[config.mk]
export PLATFORM = asap7
export DESIGN_NAME = pc_unit_flat
export DESIGN_NICKNAME = d
export VERILOG_FILES = /design/src/rtl/pc_unit_pkg.sv /design/src/rtl/pc_unit_if.sv /design/src/rtl/pc_unit_next_sel.sv /design/src/rtl/pc_unit.sv /design/src/flat_wrapper.sv
export SDC_FILE = /design/constraint.sdc
export NUM_CORES = 1
export LEC_CHECK = 0
export BUFFER_PORTS_ARGS = -buffer_cell BUFx2_ASAP7_75t_R
export CAP_MARGIN = 20
export CELL_PAD_IN_SITES_DETAIL_PLACEMENT = 0
export CELL_PAD_IN_SITES_GLOBAL_PLACEMENT = 1
export CORE_UTILIZATION = 39
export CORNER = TC
export CTS_CLUSTER_SIZE = 10
export DETAILED_ROUTE_END_ITERATION = 8
export PLACE_DENSITY_LB_ADDON = 0.1
export SYNTH_ARGS = -nofsm -noshare
export SYNTH_HDL_FRONTEND = slang
export SYNTH_SLANG_ARGS = --single-unit
export TNS_END_PERCENT = 100
[constraint.sdc]
# times in ps, capacitances in fF
create_clock -name clk -period 398 [get_ports clk]
set_input_delay 79.6 -clock clk [delete_from_list [all_inputs] [get_ports clk]]
set_output_delay 79.6 -clock clk [all_outputs]
set_load 10 [all_outputs]
[src/rtl/pc_unit_pkg.sv]
// Shared types and default constants for the program-counter unit.
package pc_pkg;

   // Fetch-side control state
   typedef enum logic [1:0] {
      BOOT   = 2'd0,
      RUN    = 2'd1,
      HALTED = 2'd2
   } pc_state_t;

   // Source of the next PC value
   typedef enum logic [2:0] {
      SEQ  = 3'd0,
      HOLD = 3'd1,
      EXC  = 3'd2,
      ERET = 3'd3,
      BR   = 3'd4,
      JMP  = 3'd5
   } pc_sel_t;

   localparam logic [31:0] DEF_RESET_VECTOR = 32'h0000_0000;
   localparam logic [31:0] DEF_EXC_VECTOR   = 32'h0000_0080;
   localparam int          DEF_INC          = 4;
   localparam int          DEF_BOOT_CYCLES  = 2;

   // True when a redirect target is not word aligned
   function automatic logic low_bits_set(input logic [1:0] bits);
      return |bits;
   endfunction

endpackage

[src/rtl/pc_unit_if.sv]
// Request/response bundle between the pipeline front end and pc_unit.
interface pc_unit_if #(
   parameter int XLEN = 32
);
   logic            stall;
   logic            exc_req;
   logic [XLEN-1:0] exc_pc;
   logic            eret;
   logic            branch_taken;
   logic [XLEN-1:0] branch_target;
   logic            jump;
   logic [XLEN-1:0] jump_target;
   logic            halt;
   logic [XLEN-1:0] pc;
   logic [XLEN-1:0] pc_plus;
   logic            pc_valid;
   logic [XLEN-1:0] epc;
   logic            misaligned;

   // Pipeline / hazard side: issues requests, observes the PC
   modport master (
      output stall, exc_req, exc_pc, eret, branch_taken, branch_target,
             jump, jump_target, halt,
      input  pc, pc_plus, pc_valid, epc, misaligned
   );

   // PC unit side
   modport slave (
      input  stall, exc_req, exc_pc, eret, branch_taken, branch_target,
             jump, jump_target, halt,
      output pc, pc_plus, pc_valid, epc, misaligned
   );
endinterface

[src/rtl/pc_unit_next_sel.sv]
// Combinational next-PC arbiter: picks the PC source by priority and
// produces the word-aligned redirect target.
module pc_next_sel
   import pc_pkg::*;
#(
   parameter int              XLEN       = 32,
   parameter logic [XLEN-1:0] EXC_VECTOR = XLEN'(DEF_EXC_VECTOR)
) (
   input  pc_state_t       state_i,
   input  logic            stall_i,
   input  logic            exc_req_i,
   input  logic            eret_i,
   input  logic            branch_taken_i,
   input  logic [XLEN-1:0] branch_target_i,
   input  logic            jump_i,
   input  logic [XLEN-1:0] jump_target_i,
   input  logic            halt_i,
   input  logic [XLEN-1:0] epc_i,
   output pc_sel_t         sel_o,
   output logic [XLEN-1:0] target_o,
   output logic            mis_o,
   output logic            halt_go_o
);

   // Priority select; redirects win over stall, BOOT ignores everything
   always_comb begin
      sel_o     = HOLD;
      target_o  = '0;
      mis_o     = 1'b0;
      halt_go_o = 1'b0;
      case (state_i)
         RUN: begin
            if (exc_req_i) begin
               sel_o    = EXC;
               target_o = EXC_VECTOR;
            end else if (eret_i) begin
               sel_o    = ERET;
               target_o = epc_i;
            end else if (branch_taken_i) begin
               sel_o    = BR;
               target_o = {branch_target_i[XLEN-1:2], 2'b00};
               mis_o    = low_bits_set(branch_target_i[1:0]);
            end else if (jump_i) begin
               sel_o    = JMP;
               target_o = {jump_target_i[XLEN-1:2], 2'b00};
               mis_o    = low_bits_set(jump_target_i[1:0]);
            end else if (halt_i) begin
               halt_go_o = 1'b1;
            end else if (!stall_i) begin
               sel_o = SEQ;
            end
         end
         HALTED: begin
            if (exc_req_i) begin
               sel_o    = EXC;
               target_o = EXC_VECTOR;
            end
         end
         default: ;
      endcase
   end

endmodule

[src/rtl/pc_unit.sv]
// Program-counter unit: fetch PC register with boot hold, prioritised
// redirects, EPC capture and misaligned-target flag.
module pc_unit
   import pc_pkg::*;
#(
   parameter int              XLEN         = 32,
   parameter logic [XLEN-1:0] RESET_VECTOR = XLEN'(DEF_RESET_VECTOR),
   parameter logic [XLEN-1:0] EXC_VECTOR   = XLEN'(DEF_EXC_VECTOR),
   parameter int              INC          = DEF_INC,
   parameter int              BOOT_CYCLES  = DEF_BOOT_CYCLES
) (
   input logic      clk,
   input logic      rst_n,
   pc_unit_if.slave bus
);

   // Count value on which BOOT hands over to RUN (0 cycles: first edge)
   localparam logic [3:0] BOOT_LAST = (BOOT_CYCLES == 0) ? 4'd0 : 4'(BOOT_CYCLES - 1);

   pc_state_t       state_q;
   logic [3:0]      boot_cnt_q;
   logic [XLEN-1:0] pc_q;
   logic [XLEN-1:0] epc_q;
   logic            mis_q;

   pc_sel_t         sel_d;
   logic [XLEN-1:0] target_d;
   logic            mis_d;
   logic            halt_go_d;
   logic [XLEN-1:0] pc_plus_d;

   assign pc_plus_d = pc_q + XLEN'(INC);

   pc_next_sel #(
      .XLEN       (XLEN),
      .EXC_VECTOR (EXC_VECTOR)
   ) u_next_sel (
      .state_i         (state_q),
      .stall_i         (bus.stall),
      .exc_req_i       (bus.exc_req),
      .eret_i          (bus.eret),
      .branch_taken_i  (bus.branch_taken),
      .branch_target_i (bus.branch_target),
      .jump_i          (bus.jump),
      .jump_target_i   (bus.jump_target),
      .halt_i          (bus.halt),
      .epc_i           (epc_q),
      .sel_o           (sel_d),
      .target_o        (target_d),
      .mis_o           (mis_d),
      .halt_go_o       (halt_go_d)
   );

   // State machine, boot counter, PC, EPC and misaligned pulse
   always_ff @(posedge clk or negedge rst_n) begin
      if (!rst_n) begin
         state_q    <= BOOT;
         boot_cnt_q <= 4'd0;
         pc_q       <= RESET_VECTOR;
         epc_q      <= '0;
         mis_q      <= 1'b0;
      end else begin
         mis_q <= mis_d;
         case (sel_d)
            SEQ:  pc_q <= pc_plus_d;
            EXC: begin
               pc_q  <= target_d;
               epc_q <= bus.exc_pc;
            end
            ERET, BR, JMP: pc_q <= target_d;
            default: ;
         endcase
         case (state_q)
            BOOT: begin
               if (boot_cnt_q == BOOT_LAST) state_q <= RUN;
               else                         boot_cnt_q <= boot_cnt_q + 4'd1;
            end
            RUN:    if (halt_go_d) state_q <= HALTED;
            HALTED: if (sel_d == EXC) state_q <= RUN;
            default: state_q <= BOOT;
         endcase
      end
   end

   assign bus.pc         = pc_q;
   assign bus.pc_plus    = pc_plus_d;
   assign bus.pc_valid   = (state_q == RUN);
   assign bus.epc        = epc_q;
   assign bus.misaligned = mis_q;

endmodule

[src/flat_wrapper.sv]
// flat-port wrapper written by rule: the top's interface ports become plain ports
module pc_unit_flat import pc_pkg::*;
#(
   parameter int              XLEN         = 32,
   parameter logic [XLEN-1:0] RESET_VECTOR = XLEN'(DEF_RESET_VECTOR),
   parameter logic [XLEN-1:0] EXC_VECTOR   = XLEN'(DEF_EXC_VECTOR),
   parameter int              INC          = DEF_INC,
   parameter int              BOOT_CYCLES  = DEF_BOOT_CYCLES
)
  (clk, rst_n, bus_stall, bus_exc_req, bus_exc_pc, bus_eret, bus_branch_taken, bus_branch_target, bus_jump, bus_jump_target, bus_halt, bus_pc, bus_pc_plus, bus_pc_valid, bus_epc, bus_misaligned);
  pc_unit_if #(.XLEN(XLEN)) bus_i ();
  input logic clk;
  input logic rst_n;
  input wire logic [$bits(bus_i.stall)-1:0] bus_stall;
  input wire logic [$bits(bus_i.exc_req)-1:0] bus_exc_req;
  input wire logic [$bits(bus_i.exc_pc)-1:0] bus_exc_pc;
  input wire logic [$bits(bus_i.eret)-1:0] bus_eret;
  input wire logic [$bits(bus_i.branch_taken)-1:0] bus_branch_taken;
  input wire logic [$bits(bus_i.branch_target)-1:0] bus_branch_target;
  input wire logic [$bits(bus_i.jump)-1:0] bus_jump;
  input wire logic [$bits(bus_i.jump_target)-1:0] bus_jump_target;
  input wire logic [$bits(bus_i.halt)-1:0] bus_halt;
  output wire logic [$bits(bus_i.pc)-1:0] bus_pc;
  output wire logic [$bits(bus_i.pc_plus)-1:0] bus_pc_plus;
  output wire logic [$bits(bus_i.pc_valid)-1:0] bus_pc_valid;
  output wire logic [$bits(bus_i.epc)-1:0] bus_epc;
  output wire logic [$bits(bus_i.misaligned)-1:0] bus_misaligned;
  assign bus_i.stall = bus_stall;
  assign bus_i.exc_req = bus_exc_req;
  assign bus_i.exc_pc = bus_exc_pc;
  assign bus_i.eret = bus_eret;
  assign bus_i.branch_taken = bus_branch_taken;
  assign bus_i.branch_target = bus_branch_target;
  assign bus_i.jump = bus_jump;
  assign bus_i.jump_target = bus_jump_target;
  assign bus_i.halt = bus_halt;
  assign bus_pc = bus_i.pc;
  assign bus_pc_plus = bus_i.pc_plus;
  assign bus_pc_valid = bus_i.pc_valid;
  assign bus_epc = bus_i.epc;
  assign bus_misaligned = bus_i.misaligned;
  pc_unit #(.XLEN(XLEN), .RESET_VECTOR(RESET_VECTOR), .EXC_VECTOR(EXC_VECTOR), .INC(INC), .BOOT_CYCLES(BOOT_CYCLES)) u_core (.clk(clk), .rst_n(rst_n), .bus(bus_i));
endmodule
Word-level counts from Yosys, hierarchy flattened
Cells that the tools add are included.
{"block": "totals", "ff_bits": 71, "input_bits": 104, "output_inout_bits": 98, "word_cells": 56}
{"block": "classes", "n_addsub": 2, "eq_ne": 10, "n_mux": 30, "n_bitwise": 1, "reduce_logical": 8}
{"operator": "2-to-1 mux 32 bit", "count": 4}
{"operator": "one-hot mux 32 bit (2 select lines)", "count": 2}
{"operator": "adder 32 x 3 -> 32 bit (second input constant)", "count": 1}
{"operator": "2-to-1 mux 1 bit", "count": 13}
{"operator": "2-to-1 mux 3 bit", "count": 4}
{"operator": "2-to-1 mux 2 bit", "count": 4}
{"operator": "2-to-1 mux 8 bit", "count": 1}
{"operator": "== test 3 x 2 -> 1 bit (second input constant)", "count": 2}
{"operator": "== test 3 bit (second input constant)", "count": 2}
{"operator": "!= test 2 x 1 -> 1 bit (second input constant)", "count": 3}
{"operator": "one-hot mux 2 bit (3 select lines)", "count": 1}
{"operator": "one-hot mux 3 bit (2 select lines)", "count": 1}
{"operator": "adder 4 x 1 -> 4 bit (second input constant)", "count": 1}
{"operator": "== test 4 x 1 -> 1 bit (second input constant)", "count": 1}
{"operator": "OR reduction 2 bit", "count": 2}
{"operator": "OR reduction 4 bit", "count": 1}
{"operator": "zero test 3 bit", "count": 1}
{"operator": "AND reduction 3 bit", "count": 1}
{"operator": "== test 2 x 1 -> 1 bit (second input constant)", "count": 1}
{"operator": "== test 2 bit (second input constant)", "count": 1}
{"operator": "zero test 2 bit", "count": 1}
{"operator": "AND reduction 2 bit", "count": 1}
{"operator": "nonzero test 2 bit", "count": 1}
{"operator": "NOT 1 bit", "count": 1}

Depth between registers and ports, before layout
Gate-level depths: netlist of run 1.
{"block": "depth", "ltp_word": 10, "mapped_depth": 8, "depth_no_buf": 5}

Hierarchy
Synthesis of run 1 repeated with hierarchy kept, for this count alone.
{"block": "hier_totals", "cells_unflattened": 595, "hier_area_um2": 75.102}
{"module": "pc_unit", "instances": 1, "cells_per_inst": 432, "area_each_um2": 59.064, "seq_area_each_um2": 26.915}
{"module": "pc_next_sel", "instances": 1, "cells_per_inst": 163, "area_each_um2": 16.038, "seq_area_each_um2": 0.000}

Least setup slack after synthesis of run 1
Ideal clock, no wire load.
{"block": "synth_timing", "kind": "register to output", "startpoint": "register u_core.pc_q[2] (netlist: u_core.bus.pc[2])", "endpoint": "output bus_pc_plus[30]", "arrival_time_ps": 343.7, "required_time_ps": 318.4, "path_slack_ps": -25.3, "stages_incl_launch_ff": 8, "n_path_buf": 3, "cell_sequence": "DFFASRHQNx1 > OR3x1 > BUFx3 > OR4x1 > BUFx6f > BUFx4f > NOR2x1 > XNOR2x2"}
{"block": "synth_between", "elab_chain_cells": 1}
{"element": "start, declared", "line_no": "pc_unit.sv:22", "text": "logic [XLEN-1:0] pc_q;"}
{"element": "start signal, assigned", "line_no": "pc_unit.sv:65", "text": "SEQ: pc_q <= pc_plus_d;"}
{"element": "start signal, assigned", "line_no": "pc_unit.sv:67", "text": "pc_q <= target_d;"}
{"element": "start signal, assigned", "line_no": "pc_unit.sv:70", "text": "ERET, BR, JMP: pc_q <= target_d;"}
{"element": "adder 32 x 3 -> 32 bit", "line_no": "pc_unit.sv:32", "text": "assign pc_plus_d = pc_q + XLEN'(INC);"}
{"element": "end, declared", "line_no": "flat_wrapper.sv:24", "text": "output wire logic [$bits(bus_i.pc_plus)-1:0] bus_pc_plus;"}
No other way between the ends.

Worst setup path after layout of run 1
{"block": "layout_timing", "startpoint": "register u_core.pc_q[6] (netlist: u_core.bus.pc[6])", "endpoint": "output bus_pc_plus[28]"}
Same word-level chain as after synthesis.

==> results of run 1 <==
power groups by stage:
stage	combinational (mW)	sequential (mW)	clock, mW
after CTS	0.332	0.204	0.144
after global placement	0.319	0.208	0
final	0.336	0.204	0.142
after global routing	0.346	0.205	0.151
after floorplan	0.231	0.213	0
after detailed placement	0.320	0.209	0
state kept, by name, summed over array words and instances, names as in the netlist:
register and cells:
u_core.boot_cnt_q 4, u_core.bus.epc 32, u_core.bus.misaligned 1, u_core.bus.pc 32, u_core.state_q 2
synthesized netlist by cell type (7+ instances only):
library cell,instances
AND2x2,15
AO21x1,38
AO221x1,50
AO32x1,7
AOI21x1,7
BUFx2,33
DFFASRHQNx1,71
INVx1,74
NOR2x1,46
OA211x2,25
OA21x2,16
OR3x1,23
OR4x1,12
XNOR2x2,15
final cells by class:
class	count	area (µm²)
Clock buffer	12	1.34
Clock inverter	4	0.350
Fill cell	964	76.1
Inverter	74	3.24
Multi-Input combinational cell	303	34.1
Sequential cell	71	26.9
Tap cell	96	2.80
Tie cell	71	3.11
Timing Repair Buffer	251	20.7
what timing repair did:
item                                   4_1_cts  5_1_grt
setup buffers                                9        7
gates cloned                                 1        0
endpoints found under the hold margin        0        0
pin swaps                                   13       12
setup endpoints to repair                   23       23
resized for setup                           54       17
layout by cell type, fill, tap and decap left out, types with 12 or more instances in the layout:
cell type,instances
OA211x2,25
NOR2x1,40
AND2x2,14
OR3x1,22
AO21x1,38
BUFx3,50
XNOR2x2,16
OA21x2,16
BUFx6f,23
TIEHIx1,71
DFFASRHQNx1,71
INVx1,74
OR4x1,12
BUFx2,179
AO221x1,50
stage by stage:
step	area (µm²)	hold slack, ps
2_1_floorplan	70.0	58.4
3_3_place_gp	87.5	66.6
3_5_place_dp	87.5	68.9
4_1_cts	91.4	29.0
5_1_grt	92.6	27.3
6_report	92.6	27.9
path summary, 6_finish.rpt:
kind | startpoint | to | slack [ps] | depth (start not counted)
min reg2reg | u_core.boot_cnt_q[0] | u_core.boot_cnt_q[0] | 68 | 1
max | u_core.bus.pc[6] | bus_pc_plus[28] | -30 | 6
max in group asynchronous | rst_n | u_core.bus.pc[23] | 272 | 2
max reg2reg | u_core.state_q[1] | u_core.bus.epc[26] | 67 | 5
min | rst_n | u_core.bus.pc[10] | 28 | 1
min in group clk | bus_exc_pc[28] | u_core.bus.epc[28] | 34 | 2
cells by family after synthesis:
group | count (synthesis)
AO/OA/AOI/OAI | 156
AND/OR/NAND/NOR | 127
buffers and inverters | 111
flip-flops | 71
XOR/XNOR | 20
other | 1
metal layers:
metal / global-route usage (%) / share of wire (%) / up-vias
M2: 24.9 / 36 / 3311
M1: - / - / 2254
M3: 19.3 / 44 / 547
M6: 0 / 0 / 0
M4: 3.45 / 12 / 152
M7: 0 / 0 / -
M5: 5.31 / 7.9 / 0
==> results.sh, run 1 <==
export IMPL_drt_total_wl_mm=2.05
export IMPL_utilization_pct=54.9
export IMPL_status="complete, but fails checks"
export IMPL_numCtsBuffers=9
export IMPL_synth_area_leaders="DFFASRHQNx1, AO221x1, NOR2x1"
export IMPL_grt_pass1_wl_mm=3.04
export IMPL_crit_chain="OR4x2, OR4x1, BUFx6f, OR4x1, XNOR2x2, BUFx6f"
export IMPL_ys_warn_count=1
export IMPL_finalClockSkew_ps=4.13
export IMPL_critPathSlowestCell="DFFASRHQNx1"
export IMPL_setup_viol=19
export IMPL_crit_buf_inv=2
export IMPL_first_pass_iters=4
export IMPL_clkPwrFrac_pct=20.9
export IMPL_tightest_slew_ps=215
export IMPL_diodes=0
export IMPL_p_leak_nw=69.3
export IMPL_synth_cell_types=33
export IMPL_clock_sinks=71
export IMPL_clockBufferDepth=2
export IMPL_worstSkewPairLatency_ps=63
export IMPL_hold_buffers=0
export IMPL_boundaryPins=202
export IMPL_powerDensity_mw_per_mm2=7370
export IMPL_yosys_area_share_simple_pct=17.5
export IMPL_pre_cts_ws_ps=18.4
export IMPL_combPwrFrac_pct=49.2
export IMPL_arrival_ps=348
export IMPL_yosys_area_share_xor_xnor_pct=4.84
export IMPL_critPathLaunchType="flip-flop"
export IMPL_wl_m2_um=738
export IMPL_first_global_vias=5778
export IMPL_setup_ws_ps=-29.6
export IMPL_rsz0062_at_grt="yes"
export IMPL_drc=0
export IMPL_floorplan_initialDensity_pct=39.5
export IMPL_clockRootBuffer="BUFx4"
export IMPL_path_clk_slew_ps=22
export IMPL_coreArea_um2=169
export IMPL_die_h_um=15.1
export IMPL_synth_seq_cells=71
export IMPL_track_usage_pct=10.7
export IMPL_htree_levels=3
export IMPL_synthesis_area_um2=66.6
export IMPL_fin_cells=882
export IMPL_critPathRequiredTime_ps=318
export IMPL_viasPerCell=7.10
export IMPL_hold_viol=0
export IMPL_wl_per_cell_um=2.32
export IMPL_synth_seq_area_share_pct=40.4
export IMPL_place_congestion=0.602
export IMPL_wl_m3_um=904
export IMPL_overflow=0
export IMPL_synth_cells=486
export IMPL_violations="setup timing"
export IMPL_swShare_pct=46.4
export IMPL_cts_tree="built"
export IMPL_dp_hpwl_mm=1.60
export IMPL_ant_nets=0
export IMPL_rows=48
export IMPL_intPower_uw=365
export IMPL_synth_compound_area_share_pct=28.1
export IMPL_cp_slowest_stage_delay_ps=67
export IMPL_power_uw=682
export IMPL_synth_adder_area_share_pct=0
export IMPL_cap_violations=0
export IMPL_holdCritPathClass="primary input to async pin"
export IMPL_drtIter0Drc=141
export IMPL_wl_m4_um=244
export IMPL_power_share_sequential_pct=29.9
export IMPL_crit_type="flip-flop to output pin"
export IMPL_synth_top_area_cell="DFFASRHQNx1"
export IMPL_yosysTopAreaCellShare_pct=40.4
export IMPL_avgSynthCellArea_um2=0.137
export IMPL_die_area_um2=227
export IMPL_endpoint_kind="output pin"
export IMPL_relSlewSlack_pct=32.9
export IMPL_fin_crit_ps=428
export IMPL_p_sw_uw=316
export IMPL_cp_top_family="simple AND/OR/NAND/NOR gates"
export IMPL_drv_slew=0
export IMPL_path_max_fanout=8
export IMPL_grt_max_degree=65
export IMPL_vdd_drop_max_v=0.00182
export IMPL_synthFlopType="DFFASRHQNx1"
export IMPL_fin_crit_sh_pct=107
export IMPL_tns_ps=-355
export IMPL_async_flop_share_pct=100
export IMPL_synth_comb_area_leader="compound AO/OA/AOI/OAI gates"
export IMPL_synthToLayoutAreaGrowth_pct=39.0
export IMPL_die_w_um=15.1
export IMPL_dp_cells=849
export IMPL_vias=6264
export IMPL_portBuffers=201
export IMPL_max_clock_freq_mhz=2340
export IMPL_final_nets=885
export IMPL_drive_gt1_share_pct=46.2
No activity file was read; power rests on OpenSTA's default activity.
==> run 2: changes to the inputs <==
Settings changed: BUFFER_PORTS_ARGS -buffer_cell BUFx2_ASAP7_75t_R to -buffer_cell BUFx4_ASAP7_75t_R.
==> run 2 against run 1 <==
  * The flow still finishes with violations (setup timing)
  * Worst setup slack improved by 0.65 ps
  * Global-route usage increased by 0.089 points
  * Utilization increased by 2.8 points
  * Combinational power increased by 6.8%
  * Cell count decreased by 0.68%
  * Worst hold slack improved by 1.9 ps
  * Clock power increased by 7%
  * Fmax increased by 0.15%
  * Count of clock-buffer cells in the layout increased by 2
==> results.sh, run 2 (same netlist as run 1, synthesis figures left out) <==
export IMPL_crit_type="flip-flop to output pin"
export IMPL_endpoint_kind="output pin"
export IMPL_boundaryPins=202
export IMPL_fin_crit_ps=427
export IMPL_clock_sinks=71
export IMPL_vdd_drop_max_v=0.00181
export IMPL_final_nets=879
export IMPL_arrival_ps=347
export IMPL_worstSkewPairLatency_ps=63
export IMPL_whs_ps=29.8
export IMPL_viasPerCell=7.02
export IMPL_setup_viol=18
export IMPL_numCtsBuffers=9
export IMPL_final_cell_mix="BUFx4, INVx1, DFFASRHQNx1, TIEHIx1, AO221x1"
export IMPL_rsz0062_at_grt="yes"
export IMPL_die_h_um=15.1
export IMPL_drtIter0Drc=186
export IMPL_clockRootBuffer="BUFx4"
export IMPL_status="complete, but fails checks"
export IMPL_drc=0
export IMPL_tns_ps=-377
export IMPL_fin_crit_sh_pct=107
export IMPL_p_leak_nw=78.5
export IMPL_synthToLayoutAreaGrowth_pct=46.1
export IMPL_path_max_fanout=8
export IMPL_finalClockSkew_ps=4.75
export IMPL_hold_viol=0
export IMPL_powerDensity_mw_per_mm2=7340
export IMPL_holdCritPathClass="primary input to async pin"
export IMPL_die_area_um2=227
export IMPL_drive_gt1_share_pct=45.6
export IMPL_cap_violations=0
export IMPL_diodes=0
export IMPL_path_clk_slew_ps=22
export IMPL_grt_max_degree=72
export IMPL_coreArea_um2=169
export IMPL_vias=6147
export IMPL_final_common_cell="BUFx4"
export IMPL_cts_tree="built"
export IMPL_setup_ws_ps=-29.0
export IMPL_clockBufferDepth=2
export IMPL_first_global_vias=5730
export IMPL_ant_nets=0
export IMPL_htree_levels=3
export IMPL_wl_per_cell_um=2.33
export IMPL_portBuffers=201
export IMPL_place_congestion=0.603
export IMPL_violations="setup timing"
export IMPL_grt_pass1_wl_mm=3.08
export IMPL_relSlewSlack_pct=21.0
export IMPL_hold_buffers=0
export IMPL_critPathLaunchType="flip-flop"
export IMPL_dp_hpwl_mm=1.59
export IMPL_critPathRequiredTime_ps=318
export IMPL_power_uw=715
export IMPL_overflow=0
export IMPL_track_usage_pct=10.8
export IMPL_die_w_um=15.1
export IMPL_pre_cts_ws_ps=20.7
export IMPL_floorplan_initialDensity_pct=39.5
export IMPL_rows=48
export IMPL_tightest_slew_ps=253
export IMPL_drv_slew=0
export IMPL_utilization_pct=57.7
export IMPL_max_clock_freq_mhz=2340
export IMPL_drt_total_wl_mm=2.04
export IMPL_first_pass_iters=4
[run 2: critical path, stage by stage (launching register included)]
cell and delay [ps]:
DFFASRHQNx1 74, OR3x1 38, OR4x1 47, BUFx6f 26, OR4x1 40, XNOR2x2 33, BUFx6f 23
[run 2: path summary, 6_finish.rpt]
| check | startpoint | endpoint | slack (ps) | depth (start not counted) |
|---|---|---|---|---|
| setup reg to reg | u_core.state_q[1] | u_core.bus.epc[7] | 65 | 5 |
| max in group asynchronous | rst_n | u_core.bus.epc[27] | 290 | 1 |
| hold / removal | rst_n | u_core.bus.pc[6] | 30 | 1 |
| hold reg to reg | u_core.boot_cnt_q[0] | u_core.boot_cnt_q[0] | 68 | 1 |
| min in group clk | bus_exc_pc[11] | u_core.bus.epc[11] | 42 | 2 |
| setup / recovery | u_core.bus.pc[11] | bus_pc_plus[28] | -29 | 6 |
[run 2: what timing repair did]
| action | 4_1_cts | 5_1_grt |
|---|---|---|
| cloned | 1 | 0 |
| pin swaps | 16 | 6 |
| endpoints found under the setup margin | 22 | 23 |
| resized for setup | 34 | 6 |
| setup buffers | 13 | 3 |
[run 2: power by group]
| group | total (mW) | switching, mW | internal (mW) |
|---|---|---|---|
| Combinational | 0.359 | 0.219 | 0.140 |
| Sequential | 0.204 | 0.0184 | 0.186 |
| Clock | 0.152 | 0.0734 | 0.0784 |
| Total | 0.715 | 0.311 | 0.404 |
[run 2: layer usage]
| metal | wire length, µm | GRT usage, % | part of all wire (%) | vias up |
|---|---|---|---|---|
| M1 | - | - | - | 2242 |
| M2 | 740 | 24.5 | 36 | 3215 |
| M3 | 903 | 19.7 | 44 | 536 |
| M4 | 245 | 3.98 | 12 | 154 |
| M5 | 154 | 5.13 | 7.5 | 0 |
| M6 | 0 | 0 | 0 | 0 |
| M7 | 0 | 0 | 0 | - |
[run 2: through the flow]
| step | instances | instance area, µm² |
|---|---|---|
| 2_1_floorplan | 556 | 70.0 |
| 3_3_place_gp | 843 | 92.8 |
| 3_5_place_dp | 843 | 92.8 |
| 4_1_cts | 873 | 96.8 |
| 5_1_grt | 876 | 97.4 |
| 6_report | 876 | 97.4 |
[run 2: cell type report]
| type | instances | area [µm²] |
|---|---|---|
| Clock buffer | 14 | 1.69 |
| Clock inverter | 2 | 0.146 |
| Fill cell | 936 | 71.3 |
| Inverter | 74 | 3.24 |
| Multi-Input combinational cell | 303 | 34.1 |
| Sequential cell | 71 | 26.9 |
| Tap cell | 96 | 2.80 |
| Tie cell | 71 | 3.11 |
| Timing Repair Buffer | 245 | 25.4 |
==> run 3: changes to the inputs <==
Settings changed: CORE_UTILIZATION 39 to 35.
Clock period 398 ps to 350 ps, I/O delays scaled along.
==> run 3 against run 2 <==
  * The run still ends with setup timing unresolved
  * Worst setup slack worse by 41 ps
  * Register-to-register slack got worse by 31 ps
  * Worst hold slack got worse by 10 ps
  * Non-clock buffer count is 16 higher
  * Critical path depth up 1
  * Count of clock-buffer cells in the layout grew 1
  * Sequential cell count is the same
  * Sequential power rose by 13%
  * Via count grew 0.96%
  * Largest cell class unchanged
==> results.sh, run 3 (same netlist as run 1, synthesis figures left out) <==
export IMPL_vdd_drop_max_v=0.00240
export IMPL_diodes=0
export IMPL_boundaryPins=202
export IMPL_dp_hpwl_mm=1.67
export IMPL_portBuffers=201
export IMPL_relSlewSlack_pct=26.2
export IMPL_viasPerCell=6.93
export IMPL_endpoint_kind="output pin"
export IMPL_worstSkewPairLatency_ps=62
export IMPL_die_h_um=15.8
export IMPL_drive_gt1_share_pct=47.0
export IMPL_powerDensity_mw_per_mm2=8370
export IMPL_overflow=0
export IMPL_cap_violations=0
export IMPL_synthToLayoutAreaGrowth_pct=49.6
export IMPL_grt_pass1_wl_mm=3.13
export IMPL_p_leak_nw=82.8
export IMPL_wl_m2_um=830
export IMPL_violations="setup timing"
export IMPL_ff_latch_area_um2=26.9
export IMPL_hold_buffers=0
export IMPL_n_fill_cell=999
export IMPL_track_usage_pct=10.1
export IMPL_rows=50
export IMPL_fin_crit_sh_pct=120
export IMPL_multi_input_area_um2=34.2
export IMPL_coreArea_um2=186
export IMPL_clock_sinks=71
export IMPL_first_global_vias=5863
export IMPL_reg2reg_slack_ps=34
export IMPL_hold_viol=0
export IMPL_wl_m3_um=914
export IMPL_setup_viol=25
export IMPL_final_area_um2=99.6
export IMPL_clockRootBuffer="BUFx4"
export IMPL_fin_cells=896
export IMPL_grt_max_degree=72
export IMPL_whs_ps=19.6
export IMPL_numCtsBuffers=9
export IMPL_drtIter0Drc=253
export IMPL_rsz0062_at_grt="yes"
export IMPL_path_max_fanout=12
export IMPL_path_clk_slew_ps=23
export IMPL_drt_total_wl_mm=2.12
export IMPL_first_pass_iters=4
export IMPL_floorplan_initialDensity_pct=35.8
export IMPL_die_area_um2=250
export IMPL_dpl_cell_area_um2=94.5
export IMPL_wl_per_cell_um=2.36
export IMPL_holdCritPathClass="primary input to async pin"
export IMPL_ant_nets=0
export IMPL_crit_type="flip-flop to output pin"
export IMPL_status="complete, but fails checks"
export IMPL_die_w_um=15.8
export IMPL_tightest_slew_ps=236
export IMPL_final_cell_mix="BUFx4, INVx1, DFFASRHQNx1, TIEHIx1, BUFx3"
export IMPL_clockBufferDepth=2
export IMPL_drv_slew=0
export IMPL_fin_crit_ps=420
export IMPL_place_congestion=0.601
export IMPL_setup_ws_ps=-70.4
export IMPL_max_clock_freq_mhz=2380
export IMPL_cts_tree="built"
export IMPL_pre_cts_ws_ps=-11.9
export IMPL_critPathLaunchType="flip-flop"
export IMPL_finalClockSkew_ps=4.00
export IMPL_htree_levels=3
export IMPL_drc=0
export IMPL_vias=6206
export IMPL_final_common_cell="BUFx4"
export IMPL_dp_cells=864
export IMPL_arrival_ps=350
export IMPL_reg2reg_depth=7
export IMPL_worstReg2RegEnd="u_core.bus.pc[17]"
export IMPL_critPathRequiredTime_ps=280
export IMPL_final_nets=895
export IMPL_r2r_start="u_core.bus.pc[5]"
export IMPL_wl_m4_um=200
==> run 3: cell types whose count changed in the layout (fill, tap and decap cells not counted), moves of 2 or more <==
| cell | delta |
|---|---|
| BUFx6f | +12 |
| BUFx4 | -10 |
| BUFx10 | +3 |
| BUFx8 | -3 |
| BUFx4f | +2 |
| BUFx3 | +12 |
==> run 3: repair_timing <==
item	4_1_cts	5_1_grt
gates cloned	0	0
resized for setup	52	15
pin swaps	10	9
endpoints found under the setup margin	26	27
setup buffers	8	9
==> run 3: power breakdown <==
| group | internal [mW] | leakage, nW | switching [mW] |
|---|---|---|---|
| Clock | 0.0980 | 2.45 | 0.0841 |
| Combinational | 0.167 | 68.6 | 0.254 |
| Sequential | 0.211 | 11.8 | 0.0199 |
==> run 3: worst max-delay path by stage <==
| stage | startpoint | endpoint | slack, ps | cells after the start |
|---|---|---|---|---|
| CTS | u_core.bus.pc[5] | bus_pc_plus[30] | -71 | 7 |
| detailed placement | u_core.bus.pc[5] | bus_pc_plus[16] | -12 | 7 |
| finish | u_core.bus.pc[5] | bus_pc_plus[30] | -70 | 7 |
| floorplan | u_core.bus.pc[2] | bus_pc_plus[20] | -54 | 5 |
| global placement | u_core.bus.pc[5] | bus_pc_plus[16] | -12 | 7 |
| global route | u_core.bus.pc[5] | bus_pc_plus[30] | -81 | 7 |
==> run 3: routing by layer <==
metal	global-route usage [%]	vias up
M5	5.24	2
M6	0	0
M4	3.20	166
M7	0	-
M1	-	2274
M2	23.9	3317
M3	17.8	447
==> run 3: critical path: stages, from the launching register on <==
cell and delay, ps:
DFFASRHQNx1 71, OR4x2 49, OR4x1 40, BUFx6f 24
BUFx6f 22, NOR2x2 12, XNOR2x2 39, BUFx6f 24
==> run 3: cell type report <==
| type | instances | share of cell area, % |
|---|---|---|
| Tie cell | 71 | 3.12 |
| Sequential cell | 71 | 27.0 |
| Clock inverter | 1 | 0.0732 |
| Inverter | 74 | 3.26 |
| Clock buffer | 15 | 1.86 |
| Multi-Input combinational cell | 303 | 34.3 |
| Timing Repair Buffer | 261 | 27.5 |
| Tap cell | 100 | 2.93 |
==> run 3: per-stage QoR <==
| stage | util (%) | TNS, ps | power [mW] |
|---|---|---|---|
| after detailed placement | 50.8 | -54.9 | 0.645 |
| after CTS | 53.0 | -1293 | 0.836 |
| after global placement | 50.8 | -55.9 | 0.644 |
| after global routing | 53.6 | -1596 | 0.858 |
| final | 53.6 | -1339 | 0.834 |
| after floorplan | - | -1099 | 0.505 |
